`config.mk`:
```
export PLATFORM = ihp-sg13g2
export DESIGN_NAME = multi_clk_div
export DESIGN_NICKNAME = d
export VERILOG_FILES = /design/src/rtl/multi_clk_div.sv
export SDC_FILE = /design/constraint.sdc
export NUM_CORES = 1
export LEC_CHECK = 0
export ABC_AREA = 0
export BUFFER_PORTS_ARGS = -buffer_cell sg13g2_buf_2
export CAP_MARGIN = 25
export CELL_PAD_IN_SITES_DETAIL_PLACEMENT = 0
export CELL_PAD_IN_SITES_GLOBAL_PLACEMENT = 1
export CORE_MARGIN = 20
export CORE_UTILIZATION = 45
export CTS_BUF_LIST = sg13g2_buf_8
export CTS_CLUSTER_DIAMETER = 50
export CTS_CLUSTER_SIZE = 8
export DETAILED_ROUTE_END_ITERATION = 10
export MAX_ROUTING_LAYER = Metal4
export PLACE_DENSITY_LB_ADDON = 0.1
export SYNTH_ARGS = -nofsm -noshare
export SYNTH_HDL_FRONTEND = slang
export SYNTH_SLANG_ARGS = --single-unit
```
`constraint.sdc`:
```
create_clock -name clk_in -period 2.2 [get_ports clk_in]
set_input_delay 0.11 -clock clk_in [delete_from_list [all_inputs] [get_ports clk_in]]
set_output_delay 0.11 -clock clk_in [all_outputs]
set_load 0.02 [all_outputs]
```
`src/rtl/multi_clk_div.sv`:
```
// Multi-channel programmable clock divider: each channel divides clk_in by a
// run-time loadable divisor, with glitch-free updates at period boundaries and a shared sync.
module multi_clk_div #(
  parameter int CHANNELS    = 2,
  parameter int CNT_W       = 16,
  parameter int DEFAULT_DIV = 100
) (
  input  logic                      clk_in,
  input  logic                      rst,
  input  logic [CHANNELS-1:0]       en,
  input  logic [CHANNELS*CNT_W-1:0] div_val,
  input  logic [CHANNELS-1:0]       load,
  input  logic                      sync,
  output logic [CHANNELS-1:0]       clk_out,
  output logic [CHANNELS-1:0]       tick,
  output logic [CHANNELS-1:0]       pend
);

  localparam logic [CNT_W-1:0] ONE = CNT_W'(1);
  localparam logic [CNT_W-1:0] TWO = CNT_W'(2);

  for (genvar i = 0; i < CHANNELS; i++) begin : g_chan
    logic [CNT_W-1:0] div_q;
    logic [CNT_W-1:0] pend_div_q;
    logic [CNT_W-1:0] cnt_q;
    logic             pend_q;
    logic             clk_q;
    logic             tick_q;

    logic [CNT_W-1:0] load_div;
    logic [CNT_W-1:0] eff_div;
    logic [CNT_W-1:0] next_cnt;
    logic [CNT_W-1:0] high_time;
    logic             boundary;

    // Divisors below 2 cannot form a high and a low phase, so they are clamped to 2.
    always_comb begin
      load_div  = div_val[i*CNT_W +: CNT_W];
      if (load_div < TWO) begin
        load_div = TWO;
      end
      eff_div   = pend_q ? pend_div_q : div_q;
      boundary  = sync || (cnt_q == div_q - ONE);
      next_cnt  = cnt_q + ONE;
      high_time = div_q - (div_q >> 1);
    end

    always_ff @(posedge clk_in or posedge rst) begin
      if (rst) begin
        div_q      <= CNT_W'(DEFAULT_DIV);
        pend_div_q <= '0;
        pend_q     <= 1'b0;
        cnt_q      <= CNT_W'(DEFAULT_DIV - 1);
        clk_q      <= 1'b0;
        tick_q     <= 1'b0;
      end else begin
        if (!en[i]) begin
          // Parking at D-1 makes the first enabled edge a natural period boundary.
          clk_q  <= 1'b0;
          tick_q <= 1'b0;
          if (pend_q) begin
            div_q  <= pend_div_q;
            cnt_q  <= pend_div_q - ONE;
            pend_q <= 1'b0;
          end else begin
            cnt_q <= div_q - ONE;
          end
        end else if (boundary) begin
          div_q  <= eff_div;
          pend_q <= 1'b0;
          cnt_q  <= '0;
          clk_q  <= 1'b1;
          tick_q <= 1'b1;
        end else begin
          cnt_q  <= next_cnt;
          clk_q  <= (next_cnt < high_time);
          tick_q <= 1'b0;
        end
        // A load always lands in the pending slot, so it waits for the next boundary.
        if (load[i]) begin
          pend_div_q <= load_div;
          pend_q     <= 1'b1;
        end
      end
    end

    assign clk_out[i] = clk_q;
    assign tick[i]    = tick_q;
    assign pend[i]    = pend_q;
  end

endmodule

```
### After elaboration in Yosys (flattened, before gate mapping)

Cells that the tools add are included.

| storage, ports and cells | value |
|---|---|
| output and inout bits | 6 |
| flip-flop bits (word level) | 102 |
| input bits | 39 |
| logic and storage cells | 60 |

| operators by class | value |
|---|---|
| mux-type cells | 28 |
| $add $sub $neg | 8 |
| $lt $le $gt $ge | 4 |
| eq/ne operators | 6 |
| reductions and logical operators | 2 |

Operators by type and width:

| operator | count |
|---|---|
| two-way mux 16 bit | 14 |
| subtractor 16 x 1 -> 16 bit, second input constant | 4 |
| adder 16 x 1 -> 16 bit, second input constant | 2 |
| equality test 16 bit | 2 |
| less-than comparator 16 bit | 2 |
| less-than comparator 16 x 2 -> 1 bit, second input constant | 2 |
| subtractor 16 x 15 -> 16 bit | 2 |
| two-way mux 1 bit | 14 |
| != test 3 x 1 -> 1 bit, second input constant | 2 |
| != test 2 x 1 -> 1 bit, second input constant | 2 |
| logical OR 1 bit | 2 |

### Depth between registers and ports, before layout

Gate-level depths: netlist of the first run.

| logic depth | value |
|---|---|
| depth in word-level cells | 6 |
| mapped depth | 16 |
| mapped depth without buffers | 10 |

### Least setup slack after synthesis of the first run

No wires, ideal clock.

| timing path | value |
|---|---|
| path kind | reg2reg |
| start | register g_chan[1].div_q[6] |
| end | register g_chan[1].div_q[7] |
| data required time | 2078 ps |
| setup time | 122 ps |
| path buffers | 4 |
| period minus slack after synthesis | 1829 ps |
| arrival | 1707 ps |
| setup slack | 371 ps |
| cell stages (with the launch flop) | 15 |
| path through | dfrbpq_1 buf_2 and2_1 and4_1 buf_2 xnor2_1 a221oi_1 nor2b_1 nor4_1 a21oi_2 and2_1 nor2_2 buf_8 buf_8 mux2_1 |

| between the ends | value |
|---|---|
| longest elaborated chain between the ends | 4 |

Ends and longest elaborated chain:

| element | RTL line | source |
|---|---|---|
| from (decl) | 23 | `logic [CNT_W-1:0] div_q;` |
| from (signal assigned) | 50 | `div_q <= CNT_W'(DEFAULT_DIV);` |
| from (signal assigned) | 62 | `div_q <= pend_div_q;` |
| from (signal assigned) | 69 | `div_q <= eff_div;` |
| subtractor 16 x 1 -> 16 bit | 43 | `boundary = sync \|\| (cnt_q == div_q - ONE);` |
| equality test 16 bit | 43 |  |
| logical OR 1 bit | 43 |  |
| != test 2 x 1 -> 1 bit (no line) | -- |  |

No other way between the ends.
A chain may end at the register's enable or synchronous reset.

### Final worst setup path of the first run

| timing path | value |
|---|---|
| start | register g_chan[0].div_q[1] |
| end | register g_chan[0].div_q[1] |

| between the ends | value |
|---|---|
| longest elaborated chain between the ends | 4 |
| elaborated cells between the ends (all ways) | 7 |
| those cells by class | add/sub: 1; eq/ne: 2; mux: 3; reduce/logical: 1 |

Ends and longest elaborated chain:

| element | RTL line |
|---|---|
| from (decl) | 23 |
| from (signal assigned) | 50 |
| from (signal assigned) | 62 |
| from (signal assigned) | 69 |
| subtractor 16 x 1 -> 16 bit | 43 |
| equality test 16 bit | 43 |
| logical OR 1 bit | 43 |
| != test 2 x 1 -> 1 bit (no line) | -- |

Several ways; a longest one is shown, not always the timed one. The select of a mux whose other input is x is not followed.

==> results of run 1 <==
-- cells by family after synthesis --
group,synth area share
AOI/OAI and AO/OA,0.1683
xor gates and xnor gates,0.09639
buffers and inverters,0.09102
DFF,0.3285
muxes,0.05607
and+or+nand+nor,0.2597
-- per-stage QoR --
step	hold WS [ns]	instances	power (mW)
after floorplan	0.2056	1113	4.081
after global placement	0.2811	1150	4.362
after detailed placement	0.2804	1150	4.357
after CTS	0.01505	1177	5.435
after global routing	0.005048	1178	5.699
final	0.03647	1178	5.405
-- repair_timing --
| item | 4_1_cts | 5_1_grt |
|---|---|---|
| gates resized for setup | 0 | 1 |
| setup endpoints to repair | 0 | 26 |
| setup buffers | 0 | 1 |
-- power breakdown --
group	total, mW	switching [mW]	internal (mW)
registers	2.98	0.206	2.78
logic	1.36	0.766	0.591
clock network	1.07	0.488	0.578
total	5.40	1.46	3.94
-- worst register-to-register path, stage delays in order, from the launching register on --
cell	delay, ns
dfrbpq_1	0.22
nor2_2	0.15
and4_1	0.26
a21oi_1	0.14
or3_1	0.16
a221oi_1	0.16
and4_1	0.19
a21oi_1	0.09
a21oi_2	0.14
buf_1	0.19
mux2_1	0.19
-- registers in the layout, summed over array words and instances, names as in the netlist --
name               count
g_chan.div_q          32
g_chan.clk_q           2
g_chan.pend_q          2
g_chan.cnt_q          32
g_chan.tick_q          2
g_chan.pend_div_q     32
-- layer usage --
metal,vias to the layer above,GRT usage,part of all wire
Metal1,4024,-,-
Metal2,3443,0.2076,0.55
Metal3,121,0.1184,0.42
Metal4,0,0.004082,0.031
Metal5,-,-,0
-- final cells by class --
cell class / count / share of cell area
clock buffer: 17 / 0.02529
clock inverter: 10 / 0.003434
timing repair buffer: 154 / 0.07726
multi-input combinational: 833 / 0.5574
inverter: 62 / 0.02140
sequential: 102 / 0.3152
-- worst max path at each step --
stage | start | endpoint | slack [ns] | cells past startpoint
final | g_chan[0].div_q[1] | g_chan[0].div_q[1] | 0.19 | 10
after global routing | g_chan[0].div_q[4] | g_chan[0].clk_q | 0.01 | 10
after CTS | g_chan[0].div_q[1] | g_chan[0].div_q[1] | 0.04 | 10
after detailed placement | g_chan[0].div_q[1] | g_chan[0].div_q[1] | 0.06 | 10
after global placement | g_chan[0].div_q[0] | g_chan[0].div_q[1] | 0.12 | 10
after floorplan | rst | g_chan[0].clk_q | 0.13 | 1
-- cells in the final DEF (no fill, tap or decap), types with 23 or more instances in the layout --
master	count
nand4_1	23
nor2_1	70
nand3_1	37
nor3_1	34
nand2b_1	25
inv_1	71
a21oi_1	74
a22oi_1	25
buf_1	104
or2_1	25
nand2_1	90
buf_2	47
mux2_1	47
o21ai_1	126
xnor2_1	70
dfrbpq_1	102
xor2_1	31
==> impl_metrics.tcl, run 1 <==
set metrics [dict create \
    synth_cell_types 39 \
    finalInstanceArea_um2 15850 \
    rows 47 \
    syn_nets 1152 \
    avgSynthCellArea_um2 13.67 \
    grt_usage 0.1107 \
    tritoncts "built" \
    synth_common_cells "o21ai_1 (126), dfrbpq_1 (102), nand2_1 (90)" \
    crit_path_cell_trace "nor2_2 -> and4_1 -> a21oi_1 -> or3_1 -> a221oi_1 -> and4_1 -> a21oi_1 -> a21oi_2 -> buf_1 -> mux2_1" \
    fin_util 0.4866 \
    clock_path_buffers 2 \
    num_vias 7588 \
    path_buf_inv 1 \
    relSlewSlack 0.8081 \
    synth_most_common_cell "o21ai_1" \
    ff_latch_area_um2 4997 \
    yosysWarnings 1 \
    grt_pass1_wl_um 48030 \
    synth.largest_area_cell "dfrbpq_1" \
    ios 45 \
    violations "fanout limit" \
    hp-start "div_val[5]" \
    place_area_um2 15380 \
    cellPowerDensity_nw_per_um2 340.9 \
    clock_skew_ns 0.007419 \
    cpPeakStageDelay_ns 0.26 \
    syn_area_um2 15210 \
    n_fill_cell 2009 \
    wl_metal3_um 12400 \
    ir_worst_vdd_mv 5.436 \
    wl_metal4_um 924 \
    synth-main-ff-cell "dfrbpq_1" \
    drv.max_cap_violation_count 0 \
    maxSlewViolCount 0 \
    ant_nets 0 \
    area_growth_pct 4.223 \
    crit_slowest_cell "and4_1" \
    cp_max_fo 7 \
    ctsHoldBuffers 0 \
    clkSinkCount 102 \
    design.core.area_um2 32580 \
    port_buffers 44 \
    r2r_start "g_chan[0].div_q[1]" \
    clkLatencyLatePin_ns 0.24 \
    setup_tns_ns 0 \
    die_w_um 223.9 \
    nNetsFinal 1209 \
    preCtsSetupSlack_ns 0.05532 \
    die_area_um2 50110 \
    hp-class "input pin to flip-flop" \
    cp_top_family "simple AND/OR/NAND/NOR gates" \
    required_ns 2.32 \
    hold_depth 3 \
    drv_fanout 1 \
    multiInputGateArea_um2 8836 \
    firstDrtPassIters 4 \
    synth_top_area_share 0.3285 \
    timing.fmax_mhz 497.9 \
    fin_ws_ns 0.1914 \
    final-hold-violation-count 0 \
    metal2_length_um 16460 \
    cts_buffers 17 \
    reg2reg_depth 10 \
    wl_um 29780 \
    die-height_um 223.9 \
    grt_pass1_vias 7614 \
    netlist_top_cells_area "dfrbpq_1 (33%), o21ai_1 (7.5%), xnor2_1 (6.7%)" \
    r2r-end "g_chan[0].div_q[1]" \
    clkSlewWorstSetupHoldPaths_ns 0.04 \
    synthCells 1113 \
    gp_congestion 0.6140 \
    p_leak_nw 1102 \
    worst_pin_slew_ns 0.4812 \
    finalCritPeriodShare 0.9130 \
    hpwlAfterDp_um 23930 \
    via_per_inst 6.441 \
    cts.root.buffer_cell "buf_8" \
    n_antenna_cell 0 \
    ys_seq_elements 102 \
    grt_max_degree 17 \
    post-route-drc-count 0 \
    whs_endpoint "g_chan[0].pend_div_q[5]" \
    grt_antenna_before_repair 0 \
    critical_path_class "flip-flop to flip-flop" \
    h-tree-depth 4 \
    grt_setup_unrepaired "false" \
    layout_min_cycle_time_ns 2.009 \
    status "complete, but fails checks" \
    r2r_slack_ns 0.19 \
    cp-end-kind "flip-flop" \
    drt_iter0_markers 373 \
    setup_violations 0 \
    startpoint_type "flip-flop" \
    overflow 0 \
    wl_per_cell_um 25.28 \
    start_util 0.4669 \
    nWellTaps 0 \
    cp.arrival_ns 2.13 \
    drive_gt1_frac 0.08149 \
    yosysSeqAreaShare 0.3285 \
]
Power figures use the tool's default switching activity.
==> inputs of run 2 (changes only) <==
==> constraint.sdc (replaced) <==
create_clock -name clk_in -period 2.2 [get_ports clk_in]
set_input_delay 0.33 -clock clk_in [delete_from_list [all_inputs] [get_ports clk_in]]
set_output_delay 0.33 -clock clk_in [all_outputs]
set_load 0.02 [all_outputs]
==> run 2 against run 1 <==
  * The flow still finishes with violations (fanout limit)
  * Utilization grew 0.11 points
  * Largest power group unchanged
  * Non-clock buffer count increased by 2
  * Die area is the same
  * Combinational power is essentially flat
  * Worst setup slack got worse by 0.023 ns
  * Sequential power is essentially flat
  * Wire length is 1.3% higher
  * Largest cell class unchanged
  * Clock-buffer cell count unchanged
  * Critical endpoint is now g_chan[0].div_q[12]
  * Clock power about the same
  * Design area is 0.23% higher
==> impl_metrics.tcl, run 2 (same netlist as run 1, synthesis figures left out) <==
set metrics [dict create \
    r2r-end "g_chan[0].div_q[12]" \
    drv_fanout 1 \
    post-route-drc-count 0 \
    ios 45 \
    grt_pass1_wl_um 48510 \
    maxSlewViolCount 0 \
    power.share.clock 0.196 \
    dp_cells 1149 \
    whs_ns 0.2569 \
    finalCritPeriodShare 0.9235 \
    p_seq_frac 0.552 \
    port_buffers 44 \
    hpwlAfterDp_um 24260 \
    grt_pass1_vias 7685 \
    place_area_um2 15390 \
    crit_slowest_cell "and4_1" \
    wl_per_cell_um 25.56 \
    swShare 0.2702 \
    timing.fmax_mhz 492.2 \
    start_util 0.4669 \
    critical_path_class "flip-flop to flip-flop" \
    final_cell_mix "o21ai_1 (126), dfrbpq_1 (102), buf_1 (101), nand2_1 (90), a21oi_1 (74)" \
    cp_top_family "simple AND/OR/NAND/NOR gates" \
    intPower_mw 3.946 \
    startpoint_type "flip-flop" \
    cpPeakStageDelay_ns 0.26 \
    fin_ws_ns 0.1682 \
    clkSinkCount 102 \
    preCtsSetupSlack_ns -0.02067 \
    finalInstanceArea_um2 15890 \
    n_antenna_cell 0 \
    die-height_um 223.9 \
    reg2reg_depth 10 \
    overflow 0 \
    status "complete, but fails checks" \
    tritoncts "built" \
    wl_um 30160 \
    h-tree-depth 4 \
    setup_violations 0 \
    path_buf_inv 1 \
    cellPowerDensity_nw_per_um2 340.4 \
    reg_top3 "g_chan.cnt_q x32, g_chan.div_q x32, g_chan.pend_div_q x32" \
    cp-end-kind "flip-flop" \
    cts.root.buffer_cell "buf_8" \
    switchingPower_mw 1.461 \
    r2r_slack_ns 0.17 \
    design.core.area_um2 32580 \
    die_w_um 223.9 \
    crit_path_end "g_chan[0].div_q[12]" \
    layout_min_cycle_time_ns 2.032 \
    grt_max_degree 17 \
    ir_worst_vdd_mv 4.654 \
    ant_nets 0 \
    final_common_cell "o21ai_1" \
    final-hold-violation-count 0 \
    cp.arrival_ns 2.15 \
    p_leak_nw 1102 \
    via_per_inst 6.393 \
    setup_tns_ns 0 \
    clock_skew_ns 0.005876 \
    grt_usage 0.1121 \
    num_vias 7544 \
    firstDrtPassIters 4 \
    cp_max_fo 8 \
    comb_power_share 0.252 \
    crit_cells 10 \
    ctsHoldBuffers 0 \
    area_growth_pct 4.461 \
    clock_path_buffers 2 \
    grt_setup_unrepaired "false" \
    crit_path_cell_trace "nor2_2 -> and4_1 -> a21oi_1 -> or3_1 -> a221oi_1 -> and4_1 -> a21oi_1 -> a21oi_2 -> buf_2 -> mux2_1" \
    drv.max_cap_violation_count 0 \
    startpoint "g_chan[0].div_q[0]" \
    grt_antenna_before_repair 0 \
    drive_gt1_frac 0.08729 \
    rows 47 \
    drt_iter0_markers 299 \
    clkSlewWorstSetupHoldPaths_ns 0.03 \
    hp-class "input pin to flip-flop" \
    cts_buffers 17 \
    nWellTaps 0 \
    gp_congestion 0.6175 \
    required_ns 2.32 \
    fin_util 0.4877 \
    worst_pin_slew_ns 0.4823 \
    p_total_mw 5.408 \
    clkLatencyLatePin_ns 0.24 \
    r2r_start "g_chan[0].div_q[0]" \
    final_cells 1180 \
    nNetsFinal 1211 \
    die_area_um2 50110 \
    violations "fanout limit" \
    relSlewSlack 0.8077 \
]
[run 2: cell count changes in the layout (fill, tap and decap cells not counted), sizes merged]
cell,delta
buf,+2
[run 2: worst min path at each step]
stage,startpoint,endpoint,slack (ns),depth (start not counted)
after floorplan,g_chan[0].pend_div_q[10],g_chan[0].div_q[10],0.28,2
after global placement,g_chan[0].pend_div_q[4],g_chan[0].div_q[4],0.30,2
after detailed placement,g_chan[0].pend_div_q[4],g_chan[0].div_q[4],0.30,2
after CTS,div_val[18],g_chan[1].pend_div_q[2],0.24,3
after global routing,div_val[16],g_chan[1].pend_div_q[0],0.23,3
final,div_val[0],g_chan[0].pend_div_q[0],0.26,3
[run 2: repair_timing]
item,in CTS,in global routing
resized for setup,1,1
hold endpoints to repair,0,0
pin swaps,0,2
setup buffers,0,4
endpoints found under the setup margin,11,15
[run 2: tightest hold or removal path, stage by stage]
cell and delay (ns):
buf_2 0.06, nand3_1 0.03, o21ai_1 0.04
[run 2: routing by layer]
metal,wire length [um],part of all wire,up-vias,global-route usage
Metal4,474,0.016,0,0
Metal1,-,-,4022,-
Metal5,0,0,-,-
Metal3,12450,0.41,82,0.1201
Metal2,17230,0.57,3440,0.2139
[run 2: cell type report]
cell class	count	area (um2)
clock buffers	17	401.0
clock inverters	10	54.43
fillers	2008	16690
inverters	62	341.1
multi-input cells	833	8838
flip-flops and latches	102	4997
repair buffers	156	1257
[run 2: power groups by stage]
| stage | clock network [mW] | registers, mW | logic, mW |
|---|---|---|---|
| floorplan | 0 | 2.86 | 1.21 |
| global placement | 0 | 3.01 | 1.36 |
| detailed placement | 0 | 3.01 | 1.36 |
| CTS | 1.08 | 2.99 | 1.37 |
| global route | 1.15 | 3.02 | 1.53 |
| finish | 1.06 | 2.99 | 1.36 |
